===== src/rtl/core_irq_ctl_if.sv =====
`default_nettype none
// ============================================================================
// core_irq_ctl_if : request lines, boundary strobe and vector outputs shared
//                   between the CPU core and its interrupt controller.
// Revision        : 1.0
// ============================================================================
interface core_irq_ctl_if #(
  parameter int CHANNELS = 3
);
  localparam int CW = (CHANNELS > 1) ? $clog2(CHANNELS) : 1;

  logic                I_ready;
  logic [CHANNELS-1:0] I_src;
  logic                I_sync;
  logic                I_mask;
  logic                O_force_brk;
  logic                O_soft_brk;
  logic [CW-1:0]       O_chan;
  logic [15:0]         O_vec_lo;
  logic [15:0]         O_vec_hi;
  logic [CHANNELS-1:0] O_raised;

  modport master (
    output I_ready, I_src, I_sync, I_mask,
    input  O_force_brk, O_soft_brk, O_chan, O_vec_lo, O_vec_hi, O_raised
  );

  modport slave (
    input  I_ready, I_src, I_sync, I_mask,
    output O_force_brk, O_soft_brk, O_chan, O_vec_lo, O_vec_hi, O_raised
  );
endinterface
`default_nettype wire


===== src/rtl/core_irq_ctl.sv =====
`default_nettype none
// ============================================================================
// core_irq_ctl : latches edge/level interrupt requests, picks the highest
//                priority eligible one at each instruction boundary.
// Revision     : 1.0
// ============================================================================
module core_irq_ctl #(
  parameter int                     CHANNELS    = 3,
  parameter logic [CHANNELS-1:0]    EDGE_MASK   = 3'b011,
  parameter logic [CHANNELS-1:0]    NOMASK_MASK = 3'b011,
  parameter logic [CHANNELS-1:0]    RESET_RAISE = 3'b001,
  parameter logic [CHANNELS*16-1:0] VEC_TABLE   = {16'hFFFE, 16'hFFFA, 16'hFFFC},
  parameter logic [15:0]            SOFT_VEC    = 16'hFFFE
) (
  input  logic           I_clock,
  input  logic           I_reset,
  core_irq_ctl_if.slave  bus
);
  localparam int CW = (CHANNELS > 1) ? $clog2(CHANNELS) : 1;

  logic [CHANNELS-1:0] r_raise;
  logic [CHANNELS-1:0] r_last_src;
  logic [CHANNELS-1:0] r_pend;
  logic                r_last_sync;

  logic                w_sync_rise;
  logic [CHANNELS-1:0] w_fall;
  logic [CHANNELS-1:0] w_raise;
  logic [CHANNELS-1:0] w_elig;
  logic [CHANNELS-1:0] w_sel;
  logic [CHANNELS-1:0] w_clr;
  logic [CHANNELS-1:0] w_raise_nxt;
  logic [CW-1:0]       w_chan;
  logic [15:0]         w_vec;

  assign w_sync_rise = bus.I_sync & ~r_last_sync;
  assign w_fall      = r_last_src & ~bus.I_src & EDGE_MASK;

  // Edge channels come from the sticky register, level channels straight from the pin.
  assign w_raise = (r_raise & EDGE_MASK) | (~bus.I_src & ~EDGE_MASK);
  assign w_elig  = w_raise & (NOMASK_MASK | {CHANNELS{~bus.I_mask}});

  always_comb begin
    w_sel = '0;
    for (int i = CHANNELS - 1; i >= 0; i--) begin
      if (w_elig[i]) begin
        w_sel    = '0;
        w_sel[i] = 1'b1;
      end
    end
  end

  // A fresh falling edge in the consuming cycle re-arms the channel.
  assign w_clr       = w_sync_rise ? (w_sel & EDGE_MASK) : '0;
  assign w_raise_nxt = ((r_raise & ~w_clr) | w_fall) & EDGE_MASK;

  always_ff @(posedge I_clock or negedge I_reset) begin
    if (!I_reset) begin
      r_raise     <= RESET_RAISE & EDGE_MASK;
      r_last_src  <= '1;
      r_last_sync <= 1'b0;
      r_pend      <= '0;
    end else if (bus.I_ready) begin
      r_raise     <= w_raise_nxt;
      r_last_src  <= bus.I_src;
      r_last_sync <= bus.I_sync;
      if (w_sync_rise) begin
        r_pend <= w_sel;
      end
    end
  end

  always_comb begin
    w_chan = '0;
    w_vec  = SOFT_VEC;
    for (int i = 0; i < CHANNELS; i++) begin
      if (r_pend[i]) begin
        w_chan = CW'(i);
        w_vec  = VEC_TABLE[16*i +: 16];
      end
    end
  end

  assign bus.O_force_brk = |r_pend;
  assign bus.O_soft_brk  = ~(|r_pend);
  assign bus.O_chan      = w_chan;
  assign bus.O_vec_lo    = w_vec;
  assign bus.O_vec_hi    = w_vec + 16'd1;
  assign bus.O_raised    = w_raise;
endmodule
`default_nettype wire


===== src/flat_wrapper.sv =====
// flat-port wrapper written by rule: the top's interface ports become plain ports
module core_irq_ctl_flat 
#(
  parameter int                     CHANNELS    = 3,
  parameter logic [CHANNELS-1:0]    EDGE_MASK   = 3'b011,
  parameter logic [CHANNELS-1:0]    NOMASK_MASK = 3'b011,
  parameter logic [CHANNELS-1:0]    RESET_RAISE = 3'b001,
  parameter logic [CHANNELS*16-1:0] VEC_TABLE   = {16'hFFFE, 16'hFFFA, 16'hFFFC},
  parameter logic [15:0]            SOFT_VEC    = 16'hFFFE
)
  (I_clock, I_reset, bus_I_ready, bus_I_src, bus_I_sync, bus_I_mask, bus_O_force_brk, bus_O_soft_brk, bus_O_chan, bus_O_vec_lo, bus_O_vec_hi, bus_O_raised);
  core_irq_ctl_if #(.CHANNELS(CHANNELS)) bus_i ();
  input  logic I_clock;
  input  logic I_reset;
  input wire logic [$bits(bus_i.I_ready)-1:0] bus_I_ready;
  input wire logic [$bits(bus_i.I_src)-1:0] bus_I_src;
  input wire logic [$bits(bus_i.I_sync)-1:0] bus_I_sync;
  input wire logic [$bits(bus_i.I_mask)-1:0] bus_I_mask;
  output wire logic [$bits(bus_i.O_force_brk)-1:0] bus_O_force_brk;
  output wire logic [$bits(bus_i.O_soft_brk)-1:0] bus_O_soft_brk;
  output wire logic [$bits(bus_i.O_chan)-1:0] bus_O_chan;
  output wire logic [$bits(bus_i.O_vec_lo)-1:0] bus_O_vec_lo;
  output wire logic [$bits(bus_i.O_vec_hi)-1:0] bus_O_vec_hi;
  output wire logic [$bits(bus_i.O_raised)-1:0] bus_O_raised;
  assign bus_i.I_ready = bus_I_ready;
  assign bus_i.I_src = bus_I_src;
  assign bus_i.I_sync = bus_I_sync;
  assign bus_i.I_mask = bus_I_mask;
  assign bus_O_force_brk = bus_i.O_force_brk;
  assign bus_O_soft_brk = bus_i.O_soft_brk;
  assign bus_O_chan = bus_i.O_chan;
  assign bus_O_vec_lo = bus_i.O_vec_lo;
  assign bus_O_vec_hi = bus_i.O_vec_hi;
  assign bus_O_raised = bus_i.O_raised;
  core_irq_ctl #(.CHANNELS(CHANNELS), .EDGE_MASK(EDGE_MASK), .NOMASK_MASK(NOMASK_MASK), .RESET_RAISE(RESET_RAISE), .VEC_TABLE(VEC_TABLE), .SOFT_VEC(SOFT_VEC)) u_core (.I_clock(I_clock), .I_reset(I_reset), .bus(bus_i));
endmodule

===== config.mk =====
export PLATFORM = ihp-sg13g2
export DESIGN_NAME = core_irq_ctl_flat
export DESIGN_NICKNAME = d
export VERILOG_FILES = /design/src/rtl/core_irq_ctl_if.sv /design/src/rtl/core_irq_ctl.sv /design/src/flat_wrapper.sv
export SDC_FILE = /design/constraint.sdc
export NUM_CORES = 1
export LEC_CHECK = 0
export BUFFER_PORTS_ARGS = -buffer_cell sg13g2_buf_4
export CAP_MARGIN = 5
export CELL_PAD_IN_SITES_DETAIL_PLACEMENT = 1
export CELL_PAD_IN_SITES_GLOBAL_PLACEMENT = 1
export CORE_AREA = 17 17 80 83
export DETAILED_ROUTE_END_ITERATION = 8
export DIE_AREA = 0 0 97 100
export GPL_TIMING_DRIVEN = 0
export PLACE_DENSITY = 0.66
export SYNTH_ARGS = -nofsm -noshare
export SYNTH_HDL_FRONTEND = slang
export SYNTH_SLANG_ARGS = --single-unit

===== constraint.sdc =====
create_clock -name I_clock -period 1.4 [get_ports I_clock]
set_input_delay 0 -clock I_clock [delete_from_list [all_inputs] [get_ports I_clock]]
set_output_delay 0 -clock I_clock [all_outputs]
set_load 0.01 [all_outputs]

Yosys cells after proc, flatten, opt, wreduce, memory -nomap -nowiden

Index checks and enable logic that the tools add are counted.

RAM bits: 0
Bits in read-only memories: 0
Flip-flop bits (word level): 8
Bits in latches: 0
Memories kept: 0

$add $sub $neg: 1
Equality and inequality tests: 0
Div/mod/pow operators: 0
Multipliers: 0
Reductions and logical operators: 2
Magnitude comparators: 0
Shift-type cells: 0
Multiplexer cells: 9
Bitwise operators: 11

Operators with widths:

| operator              | count |
|---|---|
| $mux W3               | 5 |
| $mux W2               | 3 |
| $add A4 B2 Y5 const B | 1 |
| $and A2 B2 Y2         | 2 |
| $and A3 B3 Y3         | 1 |
| $not A1 Y1            | 3 |
| $not A3 Y3            | 1 |
| $or A2 B3 Y3          | 1 |
| $reduce_or A3 Y1      | 1 |
| $not A2 Y2            | 1 |
| $or A2 B2 Y2          | 1 |
| $reduce_and A2 Y1     | 1 |
| $and A1 B1 Y1         | 1 |
| $mux W1               | 1 |

Depth between registers and ports, before layout

Depth after elaboration: 10
Mapped depth: 4
Mapped depth without buffers: 3

Worst setup path after synthesis

No wires, ideal clock.

Path kind: flip-flop to flip-flop
Start point: reg u_core.r_raise[0]
End point: reg u_core.r_pend[2]
Stages on the path, launching flop included: 4
Arrival time: 0.494 ns
Path slack: 0.788 ns
Period minus slack after synthesis: 0.612 ns
Cells stage by stage: dfrbpq_1 > inv_1 > nor4_1 > mux2_1

Word-level cells in the longest chain between the ends: 3

RTL lines:

| element                | line               | RTL |
|---|---|---|
| from (decl)            | core_irq_ctl.sv:21 | `logic [CHANNELS-1:0] r_raise;` |
| from (signal assigned) | core_irq_ctl.sv:59 | `r_raise <= RESET_RAISE & EDGE_MASK;` |
| from (signal assigned) | core_irq_ctl.sv:64 | `r_raise <= w_raise_nxt;` |
| $or A2 B3 Y3           | core_irq_ctl.sv:40 | `assign w_raise = (r_raise & EDGE_MASK) \| (~bus.I_src & ~EDGE_MASK);` |
| $and A3 B3 Y3          | core_irq_ctl.sv:41 | `assign w_elig = w_raise & (NOMASK_MASK \| {CHANNELS{~bus.I_mask}});` |
| $mux W3                | core_irq_ctl.sv:46 | `if (w_elig[i]) begin` |
| to (signal assigned)   | core_irq_ctl.sv:68 | `r_pend <= w_sel;` |
| to (decl)              | core_irq_ctl.sv:23 | `logic [CHANNELS-1:0] r_pend;` |

Every way passes these cells.
A chain may end at the register's enable or synchronous reset.

Worst setup path in the final report

Start point: reg u_core.r_pend[1]
End point: out bus_O_vec_lo[2]

Word-level cells in the longest chain between the ends: 2

RTL lines:

| element               | line               | RTL |
|---|---|---|
| $mux W3 (2 in series) | core_irq_ctl.sv:77 | `if (r_pend[i]) begin` |
| to (decl)             | flat_wrapper.sv:22 | `output wire logic [$bits(bus_i.O_vec_lo)-1:0] bus_O_vec_lo;` |

Every way passes these cells.

==> flow_results.xml <==
<?xml version="1.0" encoding="UTF-8"?>
<metrics>
  <group name="clock_network">
    <metric name="numCtsBuffers" unit="">3</metric>
    <metric name="worstSkewPairLatency" unit="ns">0.15</metric>
    <metric name="htree_num_levels" unit="">1</metric>
    <metric name="clock_tree_from_tritoncts" unit="">done</metric>
    <metric name="max-clock-path-buffers" unit="">2</metric>
    <metric name="number_of_clock_sinks" unit="">8</metric>
    <metric name="cts.repair.resized" unit="">0</metric>
    <metric name="cts.root.buffer_cell" unit="">sg13g2_buf_2</metric>
    <metric name="path_clk_slew" unit="ns">0.05</metric>
    <metric name="cts_setup_buffers" unit="">0</metric>
  </group>
  <group name="detailed_routing">
    <metric name="drt_iter0_markers" unit="">28</metric>
    <metric name="wl" unit="um">2370</metric>
    <metric name="drt_first_pass_iters" unit="">3</metric>
    <metric name="via_count" unit="">450</metric>
    <metric name="drc_errors" unit="">0</metric>
    <metric name="routedWlPerCell" unit="um">20.3</metric>
    <metric name="ant_nets" unit="">0</metric>
    <metric name="via_density" unit="">3.85</metric>
  </group>
  <group name="layout">
    <metric name="nets" unit="">127</metric>
    <metric name="layout_commonest_cell" unit="">sg13g2_buf_1</metric>
    <metric name="drive_gt1_share" unit="%">19.7</metric>
    <metric name="area_delta_synth_final" unit="%">55.7</metric>
    <metric name="layout.cells.most_common_list" unit="">sg13g2_buf_1, sg13g2_tiehi, sg13g2_buf_4</metric>
    <metric name="antenna-diode-count" unit="">0</metric>
  </group>
  <group name="floorplan">
    <metric name="tapCellCount" unit="">0</metric>
    <metric name="design.core.area" unit="mm^2">0.00377</metric>
    <metric name="die_w" unit="um">97</metric>
    <metric name="io_pins" unit="">47</metric>
    <metric name="chipHeight" unit="um">100</metric>
    <metric name="std_cell_rows" unit="">16</metric>
    <metric name="initial_core_util" unit="%">23.5</metric>
    <metric name="die_ar" unit="mm^2">0.00970</metric>
  </group>
  <group name="synthesis">
    <metric name="yosys.area_share.simple" unit="%">11.5</metric>
    <metric name="synthesis.yosys.warnings" unit="">1</metric>
    <metric name="synth_xor_area_share" unit="%">0</metric>
    <metric name="synth.avg_cell_area" unit="um^2">12.8</metric>
    <metric name="post_synth_instance_area" unit="um^2">885</metric>
    <metric name="yosysUniqueCellTypes" unit="">17</metric>
    <metric name="synth_cells" unit="">69</metric>
    <metric name="synth.area.mux_share" unit="%">4.30</metric>
    <metric name="seq_area_frac_synth" unit="%">44.3</metric>
    <metric name="largest_family_of_logic_cells_by_synthesized_area" unit="">buffers and inverters</metric>
    <metric name="ys_ff_latch" unit="">8</metric>
    <metric name="synth_compound_gate_area_share" unit="%">7.37</metric>
  </group>
  <group name="setup_path">
    <metric name="worstSetupPathDepth" unit="">4</metric>
    <metric name="worst-endpoint-arrival" unit="ns">0.71</metric>
    <metric name="critPathCaptureType" unit="">output port</metric>
    <metric name="cp_launch_type" unit="">flop</metric>
    <metric name="worst_r2r_path_depth" unit="">3</metric>
    <metric name="timing.critical_path.buf_inv" unit="">3</metric>
    <metric name="path_cells" unit="">nor2b_1, inv_1, buf_1, buf_4</metric>
    <metric name="crit_type" unit="">flop to output port</metric>
    <metric name="crit_family" unit="">buffers and inverters</metric>
    <metric name="timing.critical_path.fanout_max" unit="">3</metric>
    <metric name="critical_path.slowest_cell" unit="">sg13g2_dfrbpq_1</metric>
    <metric name="worst_ep_required_time" unit="ns">1.40</metric>
    <metric name="critical_path.max_stage_delay" unit="ns">0.20</metric>
  </group>
  <group name="global_route">
    <metric name="grt_antenna_before_repair" unit="">0</metric>
    <metric name="globalRoutemetal4Util" unit="%">0</metric>
    <metric name="grt_most_used_layer" unit="">Metal2</metric>
    <metric name="vias_in_the_first_global_route" unit="">487</metric>
    <metric name="grt_max_degree" unit="">9</metric>
    <metric name="globalRouteOverflowTotal" unit="">0</metric>
    <metric name="groute.layer.metal2.usage" unit="%">9.43</metric>
    <metric name="groute.layer.metal3.usage" unit="%">6.00</metric>
    <metric name="first_pass_grt_wire_length" unit="um">3570</metric>
    <metric name="grt.total_usage" unit="%">3.73</metric>
  </group>
  <group name="timing">
    <metric name="final_report_hold_violation_count" unit="">0</metric>
    <metric name="fmax" unit="MHz">1410</metric>
    <metric name="final-setup-viol-count" unit="">0</metric>
    <metric name="final_min_period_over_clock_period" unit="%">50.7</metric>
    <metric name="rsz0062_at_grt" unit="">no</metric>
    <metric name="fanout_violations" unit="">0</metric>
    <metric name="final.setup.tns" unit="ns">0</metric>
    <metric name="clock_skew" unit="ns">0.00407</metric>
    <metric name="final_max_slew_viol_count" unit="">0</metric>
    <metric name="period_needed" unit="ns">0.709</metric>
    <metric name="worst_slew_margin_rel" unit="%">95.2</metric>
    <metric name="tightest_slew" unit="ns">0.120</metric>
  </group>
  <group name="job">
    <metric name="drv.max_cap_violation_count" unit="">0</metric>
  </group>
  <group name="placement">
    <metric name="place_congestion" unit="">0.513</metric>
    <metric name="place.port_buffers" unit="">18</metric>
    <metric name="place.detailed.hpwl" unit="um">2110</metric>
  </group>
  <group name="power_and_ir_drop">
    <metric name="total_leakage_power" unit="nW">144</metric>
    <metric name="clock_power_share" unit="%">13.3</metric>
    <metric name="internal_power" unit="mW">0.522</metric>
    <metric name="netSwitchingPower" unit="mW">0.176</metric>
    <metric name="p_per_area" unit="mW/mm^2">507</metric>
    <metric name="vdd_ir_drop_max" unit="mV">2.76</metric>
    <metric name="post-layout-total-power" unit="mW">0.699</metric>
    <metric name="part_of_the_power_in_registers" unit="%">52.8</metric>
    <metric name="swShare" unit="%">25.2</metric>
    <metric name="combinationalPowerShare" unit="%">33.9</metric>
  </group>
  <group name="hold_path">
    <metric name="worst_hold_path.num_cells" unit="">2</metric>
    <metric name="hold_class" unit="">input port to flop</metric>
  </group>
  <group name="status">
    <metric name="status" unit="">finished clean</metric>
  </group>
</metrics>
[state kept, by name (all words and copies together) (netlist names)]
register / flops
u_core.r_pend: 3
u_core.r_last_src: 2
u_core.r_raise: 2
u_core.r_last_sync: 1
[synth_stat cells (all sizes together)]
library cell	number	area (um^2)
tielo	1	7.26
tiehi	1	7.26
nand2b	2	18.1
buf	33	247
mux2	2	38.1
a21oi	1	9.07
nor2	3	21.8
nor2b	1	9.07
inv	5	27.2
a22oi	1	10.8
nand2	4	29.0
nor4	1	10.9
nand3b	1	12.7
dfrbpq	8	392
o21ai	5	45.4
[per-layer routing]
layer,routed length [um],share of wire [%]
Metal5,0,0
Metal4,0,0
Metal3,1140,48
Metal2,1230,52
[final timing paths]
check | from | end | slack, ns
worst max register to register | u_core.r_raise[0]$_DFFE_PN1P_ | u_core.r_pend[2]$_DFFE_PN0P_ | 0.72
worst min register to register | u_core.r_last_src[1]$_DFFE_PN1P_ | u_core.r_raise[1]$_DFFE_PN0P_ | 0.28
max in group asynchronous | I_reset | u_core.r_raise[0]$_DFFE_PN1P_ | 1.31
worst max-delay path | u_core.r_pend[1]$_DFFE_PN0P_ | bus_O_vec_lo[2] | 0.69
worst min-delay path | bus_I_ready | u_core.r_last_src[1]$_DFFE_PN1P_ | 0.02
min in group asynchronous | I_reset | u_core.r_raise[1]$_DFFE_PN0P_ | 0.06
[layout make-up]
type | instances | area [um^2]
tie | 28 | 203
multi-input combinational | 21 | 205
buffer | 33 | 247
clock buffer | 3 | 27.2
timing repair buffer | 19 | 278
inverter | 5 | 27.2
sequential | 8 | 392
fill | 300 | 2400
[cell families (layout without fill, tap and decap cells)]
group | after synthesis | count (layout)
other | 2 | 28
buffers and inverters | 38 | 60
and+or+nand+nor | 12 | 12
muxes | 2 | 2
AOI/OAI and AO/OA | 7 | 7
DFF | 8 | 8
[per-stage QoR]
stage	utilization [%]	hold WS (ns)	cells	cell area, um^2	setup WS [ns]
4_1_cts	36.5	0.0184	117	1380	0.675
3_5_place_dp	35.4	0.153	113	1340	0.731
6_report	36.5	0.0199	117	1380	0.691
3_3_place_gp	35.4	0.150	113	1340	0.718
2_1_floorplan	-	0.0337	95	1070	0.788
5_1_grt	36.5	0.0142	117	1380	0.605
[power by group through the flow]
| stage | clock, mW | sequential, mW | combinational [mW] |
|---|---|---|---|
| 3_5_place_dp | 0 | 0.373 | 0.232 |
| 4_1_cts | 0.0962 | 0.369 | 0.235 |
| 5_1_grt | 0.111 | 0.371 | 0.262 |
| 2_1_floorplan | 0 | 0.370 | 0.105 |
| 3_3_place_gp | 0 | 0.372 | 0.226 |
| 6_report | 0.0929 | 0.369 | 0.237 |
[repair_timing]
| item | in CTS | in global routing |
|---|---|---|
| setup endpoints to repair | 0 | 0 |
| hold buffers | 1 | 0 |
| endpoints found under the hold margin | 1 | 0 |
[worst register-to-register path: cells and delay by family (launching register included)]
| family | cells | stage delay, ns |
|---|---|---|
| multiplexers | 1 | 0.13 |
| flip-flops | 1 | 0.20 |
| AND/OR/NAND/NOR | 1 | 0.16 |
| buffers and inverters | 1 | 0.08 |
No activity file was read; power rests on OpenSTA's default activity.
